$ cat src/rtl/multicycle_control_if.sv
// Handshake and control bundle between the multicycle controller and its
// datapath/memory. The controller uses the master view; the datapath side
// (or a testbench) uses the slave view.
interface multicycle_control_if;
  logic [6:0] opcode;
  logic       mem_ready;
  logic       pc_write;
  logic       ir_write;
  logic       ALUSrc;
  logic       memToReg;
  logic       regWrite;
  logic       memRead;
  logic       memWrite;
  logic       branch;
  logic       jump;
  logic       instr_done;
  logic       illegal;
  logic [1:0] ALUOp;
  logic [2:0] state;

  modport master (
    input  opcode, mem_ready,
    output pc_write, ir_write, ALUSrc, memToReg, regWrite, memRead,
           memWrite, branch, jump, instr_done, illegal, ALUOp, state
  );

  modport slave (
    output opcode, mem_ready,
    input  pc_write, ir_write, ALUSrc, memToReg, regWrite, memRead,
           memWrite, branch, jump, instr_done, illegal, ALUOp, state
  );
endinterface

$ cat src/rtl/multicycle_control.sv
// Multicycle RISC-style control FSM: IDLE -> FETCH -> DECODE -> EXEC ->
// (MEM) -> (WB) -> FETCH, with a TRAP sink for illegal opcodes and memory
// timeouts. Outputs decode the registered state/opcode (plus mem_ready for
// handshake completion pulses), so asynchronous reset clears them at once.
module multicycle_control #(
  parameter int SUPPORT_IMM = 1,
  parameter int SUPPORT_JAL = 1,
  parameter int MEM_TIMEOUT = 16
) (
  input  logic                  clk,
  input  logic                  rst,
  multicycle_control_if.master  bus
);

  typedef enum logic [2:0] {
    S_IDLE   = 3'd0,
    S_FETCH  = 3'd1,
    S_DECODE = 3'd2,
    S_EXEC   = 3'd3,
    S_MEM    = 3'd4,
    S_WB     = 3'd5,
    S_TRAP   = 3'd6
  } state_e;

  localparam logic [6:0] OP_R      = 7'b0110011;
  localparam logic [6:0] OP_IMM    = 7'b0010011;
  localparam logic [6:0] OP_LOAD   = 7'b0000011;
  localparam logic [6:0] OP_STORE  = 7'b0100011;
  localparam logic [6:0] OP_BRANCH = 7'b1100011;
  localparam logic [6:0] OP_JAL    = 7'b1101111;

  // A zero timeout still needs a 1-bit counter so the logic stays well formed.
  localparam int CW = (MEM_TIMEOUT > 0) ? $clog2(MEM_TIMEOUT + 1) : 1;
  localparam logic [CW-1:0] WAIT_LAST = (MEM_TIMEOUT > 0) ? CW'(MEM_TIMEOUT - 1) : '0;
  localparam logic [CW-1:0] WAIT_ONE  = CW'(1);

  state_e        state_q, state_d;
  logic [6:0]    op_q, op_d;
  logic [CW-1:0] wait_q, wait_d;
  logic          timeout_s;

  logic       pc_write_s, ir_write_s, alu_src_s, mem_to_reg_s, reg_write_s;
  logic       mem_read_s, mem_write_s, branch_s, jump_s, instr_done_s, illegal_s;
  logic [1:0] alu_op_s;

  function automatic logic op_legal(input logic [6:0] op);
    case (op)
      OP_R, OP_LOAD, OP_STORE, OP_BRANCH: op_legal = 1'b1;
      OP_IMM:                             op_legal = (SUPPORT_IMM != 0);
      OP_JAL:                             op_legal = (SUPPORT_JAL != 0);
      default:                            op_legal = 1'b0;
    endcase
  endfunction

  // Last allowed wait cycle with memory still not ready; ready wins.
  assign timeout_s = (MEM_TIMEOUT > 0) && (wait_q == WAIT_LAST) && !bus.mem_ready;

  // Next state, opcode capture and wait counter update.
  always_comb begin
    state_d = state_q;
    op_d    = op_q;
    wait_d  = '0;
    case (state_q)
      S_IDLE: state_d = S_FETCH;
      S_FETCH: begin
        if (bus.mem_ready) begin
          state_d = S_DECODE;
        end else if (timeout_s) begin
          state_d = S_TRAP;
        end else begin
          wait_d = wait_q + WAIT_ONE;
        end
      end
      S_DECODE: begin
        op_d    = bus.opcode;
        state_d = op_legal(bus.opcode) ? S_EXEC : S_TRAP;
      end
      S_EXEC: begin
        case (op_q)
          OP_R, OP_IMM, OP_JAL: state_d = S_WB;
          OP_LOAD, OP_STORE:    state_d = S_MEM;
          OP_BRANCH:            state_d = S_FETCH;
          default:              state_d = S_TRAP;
        endcase
      end
      S_MEM: begin
        if (bus.mem_ready) begin
          state_d = (op_q == OP_LOAD) ? S_WB : S_FETCH;
        end else if (timeout_s) begin
          state_d = S_TRAP;
        end else begin
          wait_d = wait_q + WAIT_ONE;
        end
      end
      S_WB:    state_d = S_FETCH;
      S_TRAP:  state_d = S_TRAP;
      default: state_d = S_TRAP;
    endcase
  end

  // State, opcode and wait counter registers with asynchronous reset.
  always_ff @(posedge clk or posedge rst) begin
    if (rst) begin
      state_q <= S_IDLE;
      op_q    <= 7'b0000000;
      wait_q  <= '0;
    end else begin
      state_q <= state_d;
      op_q    <= op_d;
      wait_q  <= wait_d;
    end
  end

  // Control output decode from registered state and opcode.
  always_comb begin
    pc_write_s   = 1'b0;
    ir_write_s   = 1'b0;
    alu_src_s    = 1'b0;
    mem_to_reg_s = 1'b0;
    reg_write_s  = 1'b0;
    mem_read_s   = 1'b0;
    mem_write_s  = 1'b0;
    branch_s     = 1'b0;
    jump_s       = 1'b0;
    instr_done_s = 1'b0;
    illegal_s    = 1'b0;
    alu_op_s     = 2'b00;
    case (state_q)
      S_FETCH: begin
        mem_read_s = 1'b1;
        if (bus.mem_ready) begin
          ir_write_s = 1'b1;
          pc_write_s = 1'b1;
        end else begin
          ir_write_s = 1'b0;
        end
      end
      S_EXEC: begin
        case (op_q)
          OP_R:   alu_op_s = 2'b10;
          OP_IMM: begin
            alu_op_s  = 2'b10;
            alu_src_s = 1'b1;
          end
          OP_LOAD, OP_STORE: begin
            alu_op_s  = 2'b00;
            alu_src_s = 1'b1;
          end
          OP_BRANCH: begin
            alu_op_s     = 2'b01;
            branch_s     = 1'b1;
            instr_done_s = 1'b1;
          end
          OP_JAL: begin
            jump_s     = 1'b1;
            pc_write_s = 1'b1;
          end
          default: alu_op_s = 2'b00;
        endcase
      end
      S_MEM: begin
        if (op_q == OP_LOAD) begin
          mem_read_s = 1'b1;
        end else if (op_q == OP_STORE) begin
          mem_write_s  = 1'b1;
          instr_done_s = bus.mem_ready;
        end else begin
          mem_read_s = 1'b0;
        end
      end
      S_WB: begin
        reg_write_s  = 1'b1;
        instr_done_s = 1'b1;
        mem_to_reg_s = (op_q == OP_LOAD);
      end
      S_TRAP:  illegal_s = 1'b1;
      default: illegal_s = 1'b0;
    endcase
  end

  assign bus.pc_write   = pc_write_s;
  assign bus.ir_write   = ir_write_s;
  assign bus.ALUSrc     = alu_src_s;
  assign bus.memToReg   = mem_to_reg_s;
  assign bus.regWrite   = reg_write_s;
  assign bus.memRead    = mem_read_s;
  assign bus.memWrite   = mem_write_s;
  assign bus.branch     = branch_s;
  assign bus.jump       = jump_s;
  assign bus.instr_done = instr_done_s;
  assign bus.illegal    = illegal_s;
  assign bus.ALUOp      = alu_op_s;
  assign bus.state      = state_q;

endmodule

$ cat src/flat_wrapper.sv
// flat-port wrapper written by rule: the top's interface ports become plain ports
module multicycle_control_flat 
#(
  parameter int SUPPORT_IMM = 1,
  parameter int SUPPORT_JAL = 1,
  parameter int MEM_TIMEOUT = 16
)
  (clk, rst, bus_opcode, bus_mem_ready, bus_pc_write, bus_ir_write, bus_ALUSrc, bus_memToReg, bus_regWrite, bus_memRead, bus_memWrite, bus_branch, bus_jump, bus_instr_done, bus_illegal, bus_ALUOp, bus_state);
  multicycle_control_if bus_i ();
  input  logic clk;
  input  logic rst;
  input wire logic [$bits(bus_i.opcode)-1:0] bus_opcode;
  input wire logic [$bits(bus_i.mem_ready)-1:0] bus_mem_ready;
  output wire logic [$bits(bus_i.pc_write)-1:0] bus_pc_write;
  output wire logic [$bits(bus_i.ir_write)-1:0] bus_ir_write;
  output wire logic [$bits(bus_i.ALUSrc)-1:0] bus_ALUSrc;
  output wire logic [$bits(bus_i.memToReg)-1:0] bus_memToReg;
  output wire logic [$bits(bus_i.regWrite)-1:0] bus_regWrite;
  output wire logic [$bits(bus_i.memRead)-1:0] bus_memRead;
  output wire logic [$bits(bus_i.memWrite)-1:0] bus_memWrite;
  output wire logic [$bits(bus_i.branch)-1:0] bus_branch;
  output wire logic [$bits(bus_i.jump)-1:0] bus_jump;
  output wire logic [$bits(bus_i.instr_done)-1:0] bus_instr_done;
  output wire logic [$bits(bus_i.illegal)-1:0] bus_illegal;
  output wire logic [$bits(bus_i.ALUOp)-1:0] bus_ALUOp;
  output wire logic [$bits(bus_i.state)-1:0] bus_state;
  assign bus_i.opcode = bus_opcode;
  assign bus_i.mem_ready = bus_mem_ready;
  assign bus_pc_write = bus_i.pc_write;
  assign bus_ir_write = bus_i.ir_write;
  assign bus_ALUSrc = bus_i.ALUSrc;
  assign bus_memToReg = bus_i.memToReg;
  assign bus_regWrite = bus_i.regWrite;
  assign bus_memRead = bus_i.memRead;
  assign bus_memWrite = bus_i.memWrite;
  assign bus_branch = bus_i.branch;
  assign bus_jump = bus_i.jump;
  assign bus_instr_done = bus_i.instr_done;
  assign bus_illegal = bus_i.illegal;
  assign bus_ALUOp = bus_i.ALUOp;
  assign bus_state = bus_i.state;
  multicycle_control #(.SUPPORT_IMM(SUPPORT_IMM), .SUPPORT_JAL(SUPPORT_JAL), .MEM_TIMEOUT(MEM_TIMEOUT)) u_core (.clk(clk), .rst(rst), .bus(bus_i));
endmodule
$ cat config.mk
export PLATFORM = asap7
export DESIGN_NAME = multicycle_control_flat
export DESIGN_NICKNAME = d
export VERILOG_FILES = /design/src/rtl/multicycle_control_if.sv /design/src/rtl/multicycle_control.sv /design/src/flat_wrapper.sv
export SDC_FILE = /design/constraint.sdc
export NUM_CORES = 1
export LEC_CHECK = 0
export ABC_AREA = 0
export BUFFER_PORTS_ARGS = -buffer_cell BUFx2_ASAP7_75t_R
export CORE_ASPECT_RATIO = 0.8
export CORE_MARGIN = 1
export CORE_UTILIZATION = 48
export CORNER = WC
export CTS_CLUSTER_SIZE = 16
export DETAILED_ROUTE_END_ITERATION = 8
export PLACE_DENSITY_LB_ADDON = 0.15
export SLEW_MARGIN = 20
export SYNTH_ARGS = -nofsm -noshare
export SYNTH_HDL_FRONTEND = slang
export SYNTH_SLANG_ARGS = --single-unit
$ cat constraint.sdc
# times in ps, capacitances in fF
create_clock -name clk -period 340 [get_ports clk]
set_clock_uncertainty 10 [all_clocks]
set_input_delay 68 -clock clk [delete_from_list [all_inputs] [get_ports clk]]
set_output_delay 68 -clock clk [all_outputs]
set_load 2 [all_outputs]
* Yosys cells after proc, flatten, opt, wreduce, memory -nomap -nowiden *
Cells that the tools add are included.
Widths: inputs -> output; s select.

storage, ports and cells
  register bits = 15
  input port bits = 10
  output and inout bits = 16
  word-level logic and storage cells = 67

cells by class
  add/subtract/negate cells = 1
  eq/ne operators = 19
  multiplexer cells = 34
  reductions and logical operators = 10

operators with widths
  cell                 number
  $eq 7x6->1 const B   4
  $eq 7x7->1 const B   4
  $mux 1               19
  $mux 3               5
  $mux 5               3
  $pmux 3 s5           1
  $eq 7x2->1 const B   2
  $eq 7x5->1 const B   2
  $eq 3x3->1 const B   3
  $pmux 3 s3           1
  $reduce_or 2->1      4
  $eq 3x2->1 const B   2
  $reduce_or 3->1      2
  $reduce_or 6->1      1
  $add 5x1->5 const B  1
  $eq 5x4->1 const B   1
  $pmux 1 s2           2
  $pmux 2 s2           1
  $eq 3x1->1 const B   1
  $logic_not 3->1      1
  $pmux 1 s3           1
  $mux 2               1
  $logic_and 1x1->1    1
  $logic_not 1->1      1

* Depth between registers and ports, before layout *
Gate-level depths: netlist of run 1.

  depth in word-level cells = 6
  gate-level depth with buffers = 6
  mapped depth without buffers = 5

* Worst setup path after synthesis of run 1 *
OpenSTA, ideal clock, no wires.

  path kind = reg-to-output
  start = reg u_core.state_q[0], in the netlist u_core.bus.state[0]
  end = out bus_instr_done
  data arrival time = 315.0 ps
  required time = 262.0 ps
  slack = -53.0 ps
  cell stages (with the launch flop) = 5
  path buffers = 0
  cells stage by stage = DFFASRHQNx1 INVx3 AND3x1 AND3x1 AO221x1

on the way
  longest elaborated chain between the ends = 2
  elaborated cells on any way between the ends = 4
  classes of those cells = eq/ne: 3; mux: 1

ends and longest elaborated chain
  item                                      RTL line                   text
  from (decl)                               multicycle_control.sv:37   state_e state_q, state_d;
  from (signal assigned)                    multicycle_control.sv:108  state_q <= state_d;
  $eq 3x3->1 or $eq 3x2->1 (tied branches)  multicycle_control.sv:128  case (state_q)
  $pmux 1 s3 *                              multicycle_control.sv:128
  to (decl)                                 flat_wrapper.sv:23         output wire logic [$bits(bus_i.instr_done)-1:0] bus_instr_done;

Every way passes the cells marked *; elsewhere a longest branch is shown, timed or not.

* Final worst setup path of run 1 *
Ends and elaborated chain as after synthesis.

==> run summary, run 1 <==
Status = finished with violations
Failing checks = setup timing
CP max stage delay = 128 ps
Fin crit share = 1.38
Die ar. = 54.1 µm²
CP delay by family, top = flip-flops
Mapped Area = 13.7 µm²
Critical Path End Type = output port
Commonest non-fill, non-tap cell in the layout = BUFx2
Multi-input logic area = 8.14 µm²
DR vias = 1,384
DRT iter0 DRCs = 50
Min cycle time layout = 471 ps
CP bufs+invs = 2
Placed wire-length estimate = 255 µm
Row count = 17
Longest Clk Path Bufs = 2
N_diodes = 0
Complex-gate fraction of the synthesized area = 0.171
CTS Sinks = 15
P&R area growth vs syn = 71.4%
Final-stage net count = 201
H-tree depth = 1
HP Class = in2reg
Clk Latency, worst-skew pair = 63 ps
Slowest CP cell = DFFASRHQNx1
DR DRC count = 0
Post-Synthesis Cells = 104
WL per Instance = 1.74 µm
Sequential element share of the synthesized area = 0.414
Worst EP arrival = 393 ps
Setup CP Type = reg2out
Largest cells by area after synthesis = DFFASRHQNx1, AND3x1, OA21x2
Die Ht = 6.78 µm
Drt total wl = 389 µm
I/O Pins = 26
Root buf cell = BUFx2
Cell taking the most area after synthesis = DFFASRHQNx1
Critical-path cell list = INVx3 -> AND3x4 -> AND3x4 -> AO221x1 -> BUFx3
First-pass GRT wire length = 585 µm
Place WS = -50.5 ps
Leak Pwr = 440 nW
Vias in the first global route = 1,309
Die W = 7.98 µm
Vias/cell = 6.18
Placer Congestion = 0.480
Most frequent cells in the layout = BUFx2, BUFx6f, BUFx3, DFFASRHQNx1, TIEHIx1
Most common cell on crit path = AND3x4
Max-slew violation count = 0
Slew @ Worst Pin = 199 ps
CTS tree = built
Fmax = 2120 MHz
Final setup TNS = -2472 ps
Register area = 5.69 µm²
Slew HR = 0.378
Port Buffers = 25
RSZ-0062 raised after global routing = true
Grt ovf = 0
Hold buffer count at cts = 0
Layout cell share with drive strength beyond 1 = 0.595
Utilization after layout = 0.863
Main combinational cell family by area after synthesis = simple AND/OR/NAND/NOR gates
Critical path required time = 262 ps
Netlist cell types = 24
Power density over the cells = 2180 nW/µm²
Critical Path Fanout Max = 4
Clk pin slew, worst setup/hold paths = 41 ps
Placeable core region = 27.3 µm²
Hold slack final = 24.2 ps
Largest net degree at the start of global routing = 16
Remaining antenna violation count = 0
Initial core utilization = 0.503
# Max-Cap Violations = 0
Final setup margin = -131 ps
Adder-Cell Fraction of Synth Area = 0
CP Launch Type = flop
Share of the synthesized area in the top cell type = 0.414
Total power = 0.0000513 W
CTS Buf Count = 3
Tot GR Track Use = 0.0896
Final Hold Fails = 0
Endpoints failing setup = 30
Count of TritonRoute iterations in the first routing pass = 3
Yosys warnings = 1
VDD IR max = 0.913 mV
Fillers = 106
Xor and xnor area share after synthesis = 0.0117
Synth Area per Inst = 0.132 µm²
Simple-gate share of the synthesized area = 0.328
Register bit total from synthesis = 15
-- logic make-up (layout without fill, tap and decap cells) --
group | Yosys count | after routing
buffers and inverters | 17 | 88
and+or+nand+nor | 48 | 49
other | 1 | 15
xor gates and xnor gates | 1 | 1
DFF | 15 | 15
AOI/OAI and AO/OA | 22 | 22
-- worst paths after layout --
path                                          start                   to  slack (ps)  cells after the start
min in group asynchronous                       rst  u_core.bus.state[0]          37                      2
max in group asynchronous                       rst       u_core.op_q[2]         240                      2
worst min register to register     u_core.wait_q[4]     u_core.wait_q[4]          88                      2
worst max register to register  u_core.bus.state[0]       u_core.op_q[6]        -100                      8
worst max-delay path            u_core.bus.state[0]       bus_instr_done        -131                      5
worst min-delay path                  bus_opcode[5]       u_core.op_q[5]          24                      2
-- cell type report --
class / count / area share
flip-flops and latches: 15 / 0.242
multi-input cells: 72 / 0.346
repair buffers: 72 / 0.304
clock buffers: 4 / 0.0124
well taps: 34 / 0.0422
inverters: 12 / 0.0254
tie cells: 15 / 0.0279
-- sequential cells by signal (all words and copies together), names as in the netlist --
signal	cells
u_core.bus.state	3
u_core.op_q	7
u_core.wait_q	5
-- per-stage QoR --
step	cells	cell area (µm²)
after floorplan	118	15.1
after global placement	207	20.0
after detailed placement	207	20.0
after CTS	218	22.3
after global routing	224	23.5
final	224	23.5
-- power by group --
group / internal [W] / leakage, nW / switching (W)
Clock: 0.00000929 / 3.77 / 0.0000127
Combinational: 0.00000198 / 406 / 0.00000335
Sequential: 0.0000235 / 29.4 / 0
Total: 0.0000348 / 440 / 0.0000160
-- cells in the mapped netlist --
library cell / n
OR3x1: 5
INVx1: 9
DFFASRHQNx1: 15
BUFx3: 2
OR4x1: 1
AND3x1: 14
AOI21x1: 1
OAI21x1: 3
AND2x2: 7
AND4x1: 4
INVx3: 1
NAND2x1: 8
OR2x2: 2
NOR2x1: 5
INVx2: 2
BUFx2: 3
OA211x2: 4
AO221x1: 1
TIEHIx1: 1
AND5x2: 1
XOR2x2: 1
OA21x2: 9
AO21x1: 4
AND5x1: 1
-- routing by layer --
layer  global-route usage  vias up  wire, µm
M7                      0        -         0
M6                      0        0         0
M5                 0.0258        0        12
M4                 0.0306       14        53
M3                  0.186      117       185
M2                  0.195      738       138
M1                      -      515         -
-- timing repair --
action / 4_1_cts / 5_1_grt
cloned: 0 / 1
pin swaps: 12 / 10
endpoints found under the setup margin: 31 / 31
resized for setup: 46 / 25
setup buffers: 9 / 8
Power figures use the tool's default switching activity.
==> run 2: changes to the inputs <==
Settings changed: SKIP_LAST_GASP set to 1.
==> run 2 against run 1 <==
Effect of this change: the run still ends with setup timing unresolved; via count is 5.9% lower; first-iteration DRC count is 42% lower; count of clock-buffer cells in the layout stayed put; maximum frequency is 1.3% higher; largest power group unchanged; highest routed layer unchanged.
==> run summary, run 2 (synthesis results as in run 1) <==
Status = finished with violations (unchanged)
Failing checks = setup timing (unchanged)
Max-slew violation count = 0 (unchanged)
Worst R2R Path Depth = 8 (unchanged)
H-tree depth = 1 (unchanged)
Die ar. = 54.1 µm² (unchanged)
M3 WL post-DR = 166 µm (was 185 µm)
Grt ovf = 0 (unchanged)
Worst EP arrival = 386 ps (was 393 ps)
Port Buffers = 25 (unchanged)
Root buf cell = BUFx2 (unchanged)
Max FFs per register = 7 (unchanged)
Leak Pwr = 419 nW (was 440 nW)
Largest net degree at the start of global routing = 16 (unchanged)
Clk Latency, worst-skew pair = 63 ps (about the same)
M2 Wirelength = 122 µm (was 138 µm)
RSZ-0062 raised after global routing = true (unchanged)
Row count = 17 (unchanged)
Count of TritonRoute iterations in the first routing pass = 2 (was 3)
Critical Path Fanout Max = 3 (was 4)
Min cycle time layout = 464 ps (was 471 ps)
Endpoints failing setup = 30 (unchanged)
Fmax = 2150 MHz (was 2120 MHz)
CTS Sinks = 15 (unchanged)
Total power = 0.0000512 W (was 0.0000513 W)
DR DRC count = 0 (unchanged)
Drt total wl = 342 µm (was 389 µm)
Critical Path End Type = output port (unchanged)
Design area = 22.9 µm² (was 23.5 µm²)
Hold slack final = 24.2 ps (about the same)
Final setup margin = -124 ps (was -131 ps)
P&R area growth vs syn = 67.1% (was 71.4%)
CTS Buf Count = 3 (unchanged)
Vias/cell = 5.92 (was 6.18)
Reg-to-reg setup timing slack = -99 ps (was -100 ps)
Initial core utilization = 0.503 (unchanged)
HP Class = in2reg (unchanged)
Most frequent cells in the layout = BUFx2, BUFx6f, DFFASRHQNx1, TIEHIx1, BUFx3 (was BUFx2, BUFx6f, BUFx3, DFFASRHQNx1, TIEHIx1)
Commonest non-fill, non-tap cell in the layout = BUFx2 (unchanged)
Placed inst area = 20.0 µm² (unchanged)
Register area = 5.69 µm² (unchanged)
Setup CP Type = reg2out (unchanged)
Clk pin slew, worst setup/hold paths = 41 ps (about the same)
WL M4 = 42 µm (was 53 µm)
Longest Clk Path Bufs = 2 (unchanged)
First-pass GRT wire length = 579 µm (was 585 µm)
Multi-input logic area = 7.93 µm² (was 8.14 µm²)
CP max stage delay = 105 ps (was 128 ps)
DRT iter0 DRCs = 29 (was 50)
# Max-Cap Violations = 0 (unchanged)
Slowest CP cell = DFFASRHQNx1 (unchanged)
Power density over the cells = 2240 nW/µm² (was 2180 nW/µm²)
I/O Pins = 26 (unchanged)
Hold_sp = bus_opcode[5] (unchanged)
Reg with most FFs = u_core.op_q (unchanged)
Critical-path cell list = NOR2x1 -> AND4x2 -> AND5x2 -> AO221x1 -> BUFx3 (was INVx3 -> AND3x4 -> AND3x4 -> AO221x1 -> BUFx3)
Placeable core region = 27.3 µm² (unchanged)
N_diodes = 0 (unchanged)
Slew HR = 0.381 (was 0.378)
Critical path required time = 262 ps (about the same)
Die W = 7.98 µm (unchanged)
Reg2reg end = u_core.op_q[6] (unchanged)
CP startpoint = u_core.op_q[1] (was u_core.bus.state[0])
Final-stage net count = 197 (was 201)
Hold Path End = u_core.op_q[5] (unchanged)
Slew @ Worst Pin = 198 ps (was 199 ps)
CTS tree = built (unchanged)
Remaining antenna violation count = 0 (unchanged)
Tot GR Track Use = 0.0882 (was 0.0896)
Hold path depth = 2 (unchanged)
VDD IR max = 1.17 mV (was 0.913 mV)
WL per Instance = 1.55 µm (was 1.74 µm)
DR vias = 1,302 (was 1,384)
Die Ht = 6.78 µm (unchanged)
Fillers = 119 (was 106)
Placed wire-length estimate = 255 µm (unchanged)
Vias in the first global route = 1,331 (was 1,309)
Layout cell share with drive strength beyond 1 = 0.586 (was 0.595)
CP Launch Type = flop (unchanged)
Final Hold Fails = 0 (unchanged)
Fin crit share = 1.37 (was 1.38)
Placer Congestion = 0.480 (unchanged)
Place WS = -50.5 ps (unchanged)
Reg-to-reg startpoint = u_core.bus.state[0] (unchanged)
run 2: power breakdown:
part	switching, W	internal, W
sequential	0	0.0000235
clock	0.0000127	0.00000929
combinational	0.00000332	0.00000198
run 2: cell type report:
cell class | count | area share
flip-flops and latches | 15 | 0.248
multi-input cells | 71 | 0.346
tie cells | 15 | 0.0286
well taps | 34 | 0.0433
repair buffers | 69 | 0.295
clock buffers | 4 | 0.0127
inverters | 12 | 0.0261
run 2: what timing repair did:
action	CTS	global route
hold buffers	0	0
setup buffers	9	5
pin swaps	12	6
endpoints found under the setup margin	31	31
gates resized for setup	41	18
gates cloned	0	0
run 2: critical path, delay by kind of cell, from the launching register on:
| kind | cells | cell delay (ps) |
|---|---|---|
| AOI/OAI and AO/OA | 1 | 38 |
| buffers and inverters | 1 | 29 |
| and+or+nand+nor | 3 | 150 |
| DFF | 1 | 105 |
run 2: worst max path at each step:
| stage | endpoint | slack [ps] | cells past startpoint |
|---|---|---|---|
| global placement | bus_memRead | -48 | 5 |
| global route | bus_instr_done | -135 | 5 |
| CTS | bus_instr_done | -120 | 5 |
| finish | bus_instr_done | -124 | 5 |
| detailed placement | bus_memRead | -51 | 5 |
| floorplan | bus_memRead | -33 | 4 |
run 2: per-layer routing:
layer | share of wire | vias to the layer above | GRT usage
M7 | 0 | - | 0
M6 | 0 | 0 | 0
M5 | 0.029 | 0 | 0.0241
M4 | 0.12 | 14 | 0.0306
M3 | 0.49 | 87 | 0.186
M2 | 0.36 | 696 | 0.189
M1 | - | 505 | -
run 2: metrics by stage:
step | util | instances | TNS, ps
finish | 0.841 | 220 | -2416
global route | 0.841 | 220 | -2748
CTS | 0.812 | 218 | -2063
detailed placement | 0.734 | 207 | -602
global placement | 0.734 | 207 | -527
floorplan | - | 118 | -181
==> run 3: changes to the inputs <==
Settings changed: ABC_AREA 0 to 1, CORE_ASPECT_RATIO 0.8 to unset, CORE_UTILIZATION 48 to 50.
==> run 3 against run 2 <==
Effect of this change: the run still ends with setup timing unresolved; via count grew 7.3%; final area up 13%; power is 18% higher; highest routed layer unchanged; register-to-register slack gained 39 ps; die area grew 16%; area after synthesis increased by 28%; global-route usage decreased by 1.3 points; sequential power is essentially flat.
==> run summary, run 3 <==
N_diodes = 0 (unchanged)
Critical Path End Type = output port (unchanged)
CTS Buf Count = 3 (unchanged)
Vias in the first global route = 1,400 (was 1,331)
# Max-Cap Violations = 0 (unchanged)
Worst R2R Path Depth = 9 (was 8)
Xor and xnor area share after synthesis = 0 (was 0.0117)
Die Ht = 7.94 µm (was 6.78 µm)
Largest cells by area after synthesis = DFFASRHQNx1, NOR2x1, NAND2x1 (was DFFASRHQNx1, AND3x1, OA21x2)
Min cycle time layout = 453 ps (was 464 ps)
WL M4 = 22 µm (was 42 µm)
P&R area growth vs syn = 46.6% (was 67.1%)
Cell taking the most area after synthesis = DFFASRHQNx1 (unchanged)
Slowest CP cell = DFFASRHQNx1 (unchanged)
Simple-gate share of the synthesized area = 0.401 (was 0.328)
Layout cell share with drive strength beyond 1 = 0.489 (was 0.586)
Count of TritonRoute iterations in the first routing pass = 4 (was 2)
CP Launch Type = flop (unchanged)
I/O Pins = 26 (unchanged)
Worst EP arrival = 375 ps (was 386 ps)
WL per Instance = 1.35 µm (was 1.55 µm)
Adder-Cell Fraction of Synth Area = 0 (unchanged)
Placeable core region = 33.4 µm² (was 27.3 µm²)
HP Class = in2reg (unchanged)
Fin crit share = 1.33 (was 1.37)
Fillers = 157 (was 119)
Utilization after layout = 0.774 (was 0.841)
Placed wire-length estimate = 279 µm (was 255 µm)
CTS tree = built (unchanged)
List of most frequent post-synthesis cells = NOR2x1, DFFASRHQNx1, INVx1 (was DFFASRHQNx1, AND3x1, INVx1, OA21x2, NAND2x1)
Final setup TNS = -1800 ps (was -2416 ps)
Grt ovf = 0 (unchanged)
Final Hold Fails = 0 (unchanged)
CP max stage delay = 93 ps (was 105 ps)
Vias/cell = 5.31 (was 5.92)
Initial core utilization = 0.528 (was 0.503)
Share of the synthesized area in the top cell type = 0.323 (was 0.414)
First-pass GRT wire length = 584 µm (was 579 µm)
Row count = 21 (was 17)
Register bit total from synthesis = 15 (unchanged)
Root buf cell = BUFx2 (unchanged)
Netlist cell types = 28 (was 24)
Commonest non-fill, non-tap cell in the layout = BUFx2 (unchanged)
Leak Pwr = 408 nW (was 419 nW)
Fmax = 2210 MHz (was 2150 MHz)
Most common cell on crit path = BUFx2
Complex-gate fraction of the synthesized area = 0.154 (was 0.171)
Endpoints failing setup = 31 (was 30)
Largest net degree at the start of global routing = 16 (unchanged)
VDD IR max = 1.81 mV (was 1.17 mV)
Power density over the cells = 2340 nW/µm² (was 2240 nW/µm²)
CTS Sinks = 15 (unchanged)
Critical-path cell list = BUFx3 -> BUFx2 -> NAND3x2 -> NOR2x2 -> AO21x1 -> BUFx2 (was NOR2x1 -> AND4x2 -> AND5x2 -> AO221x1 -> BUFx3)
Failing checks = setup timing (unchanged)
Hold path depth = 2 (unchanged)
Clk Latency, worst-skew pair = 64 ps (was 63 ps)
Reg with most FFs = u_core.op_q (unchanged)
Top FF cell, synth = DFFASRHQNx1 (unchanged)
Mapped Area = 17.6 µm² (was 13.7 µm²)
Tot GR Track Use = 0.0749 (was 0.0882)
M2 Wirelength = 134 µm (was 122 µm)
Placer Congestion = 0.468 (was 0.480)
Hold buffer count at cts = 0 (unchanged)
Die ar. = 63.0 µm² (was 54.1 µm²)
Longest Clk Path Bufs = 2 (unchanged)
RSZ-0062 raised after global routing = true (unchanged)
Max FFs per register = 7 (unchanged)
Main combinational cell family by area after synthesis = simple AND/OR/NAND/NOR gates (unchanged)
Synth Area per Inst = 0.130 µm² (was 0.132 µm²)
Clk pin slew, worst setup/hold paths = 44 ps (was 41 ps)
Max-slew violation count = 0 (unchanged)
DR DRC count = 0 (unchanged)
Port Buffers = 25 (unchanged)
Slew @ Worst Pin = 199 ps (was 198 ps)
Total power = 0.0000605 W (was 0.0000512 W)
Die W = 7.94 µm (was 7.98 µm)
Placed inst area = 23.4 µm² (was 20.0 µm²)
Slew HR = 0.378 (was 0.381)
Yosys warnings = 1 (unchanged)
DR vias = 1,397 (was 1,302)
Cell with the most instances after synthesis = NOR2x1 (was DFFASRHQNx1)
Fraction of synthesis flops using an asynchronous set or reset pin = 1.00 (unchanged)
Final-stage net count = 232 (was 197)
DRT iter0 DRCs = 20 (was 29)
Status = finished with violations (unchanged)
Most frequent cells in the layout = BUFx2, NOR2x1, BUFx3, DFFASRHQNx1, TIEHIx1 (was BUFx2, BUFx6f, DFFASRHQNx1, TIEHIx1, BUFx3)
Critical Path Fanout Max = 3 (unchanged)
Drt total wl = 355 µm (was 342 µm)
Critical path required time = 262 ps (about the same)
Sequential element share of the synthesized area = 0.323 (was 0.414)
Setup CP Type = reg2out (unchanged)
M3 WL post-DR = 188 µm (was 166 µm)
H-tree depth = 1 (unchanged)
Post-Synthesis Cells = 135 (was 104)
Remaining antenna violation count = 0 (unchanged)
Final setup margin = -113 ps (was -124 ps)
Design area = 25.8 µm² (was 22.9 µm²)
[run 3: cell count changes after synthesis, moves of 3 or more]
cell / delta
NOR2x1: +19
OA21x2: -9
AO21x1: +6
AOI21x1: +6
INVx1: +6
NAND2x1: +5
AND3x1: -4
AND4x1: -4
NAND3x1: +4
OR3x1: -4
NOR2x2: +3
OA211x2: -3
[run 3: path summary, 6_finish.rpt]
check / startpoint / slack (ps) / end
worst min register to register: u_core.wait_q[4] / 90 / u_core.wait_q[4]
worst max-delay path: u_core.bus.state[2] / -113 / bus_pc_write
worst max register to register: u_core.bus.state[0] / -60 / u_core.wait_q[2]
worst min-delay path: bus_opcode[4] / 20 / u_core.op_q[4]
max in group asynchronous: rst / 239 / u_core.op_q[6]
min in group asynchronous: rst / 35 / u_core.op_q[0]
[run 3: what timing repair did]
item                                    in CTS  in global routing
setup buffers                                5                  7
gates resized for setup                     26                 12
gates cloned                                 1                  0
endpoints found under the setup margin      31                 31
hold endpoints to repair                     0                  0
pin swaps                                    8                  6
[run 3: metal layers]
metal  GRT usage  part of all wire  vias up
M7             0                 0        -
M6             0                 0        0
M5        0.0221             0.025        0
M4        0.0193             0.062       14
M3         0.168              0.53       58
M2         0.153              0.38      746
M1             -                 -      579
[run 3: per-stage QoR]
stage               instances  setup slack [ps]  hold slack [ps]
floorplan                 149             -70.7             68.6
global placement          247             -46.7             92.2
detailed placement        247             -52.7             92.3
CTS                       257              -113             18.4
global route              263              -128             15.1
finish                    263              -113             20.3
[run 3: report_power, final]
| part | internal, W | total, W | switching, W |
|---|---|---|---|
| logic | 0.00000206 | 0.00000693 | 0.00000450 |
| clock network | 0.0000167 | 0.0000300 | 0.0000133 |
| registers | 0.0000235 | 0.0000235 | 0 |
[run 3: cells by family after synthesis]
group                  count (synthesis)
other                                  1
flip-flops                            15
buffers and inverters                 26
AO/OA/AOI/OAI                         25
AND/OR/NAND/NOR                       68
[run 3: final cells by class]
cell class              instances  area (µm²)  share of cell area
inverters                      19        1.09              0.0423
well taps                      42        1.22              0.0474
repair buffers                 74        6.28               0.243
clock buffers                   4       0.423              0.0164
tie cells                      15       0.656              0.0254
multi-input cells              94        10.5               0.405
flip-flops and latches         15        5.69               0.220
[run 3: critical path: cells and delay by family, from the launching register on]
family          cells  cell delay, ps
simple gates        2              59
buf+inv             3             123
compound gates      1              35
flops               1              93
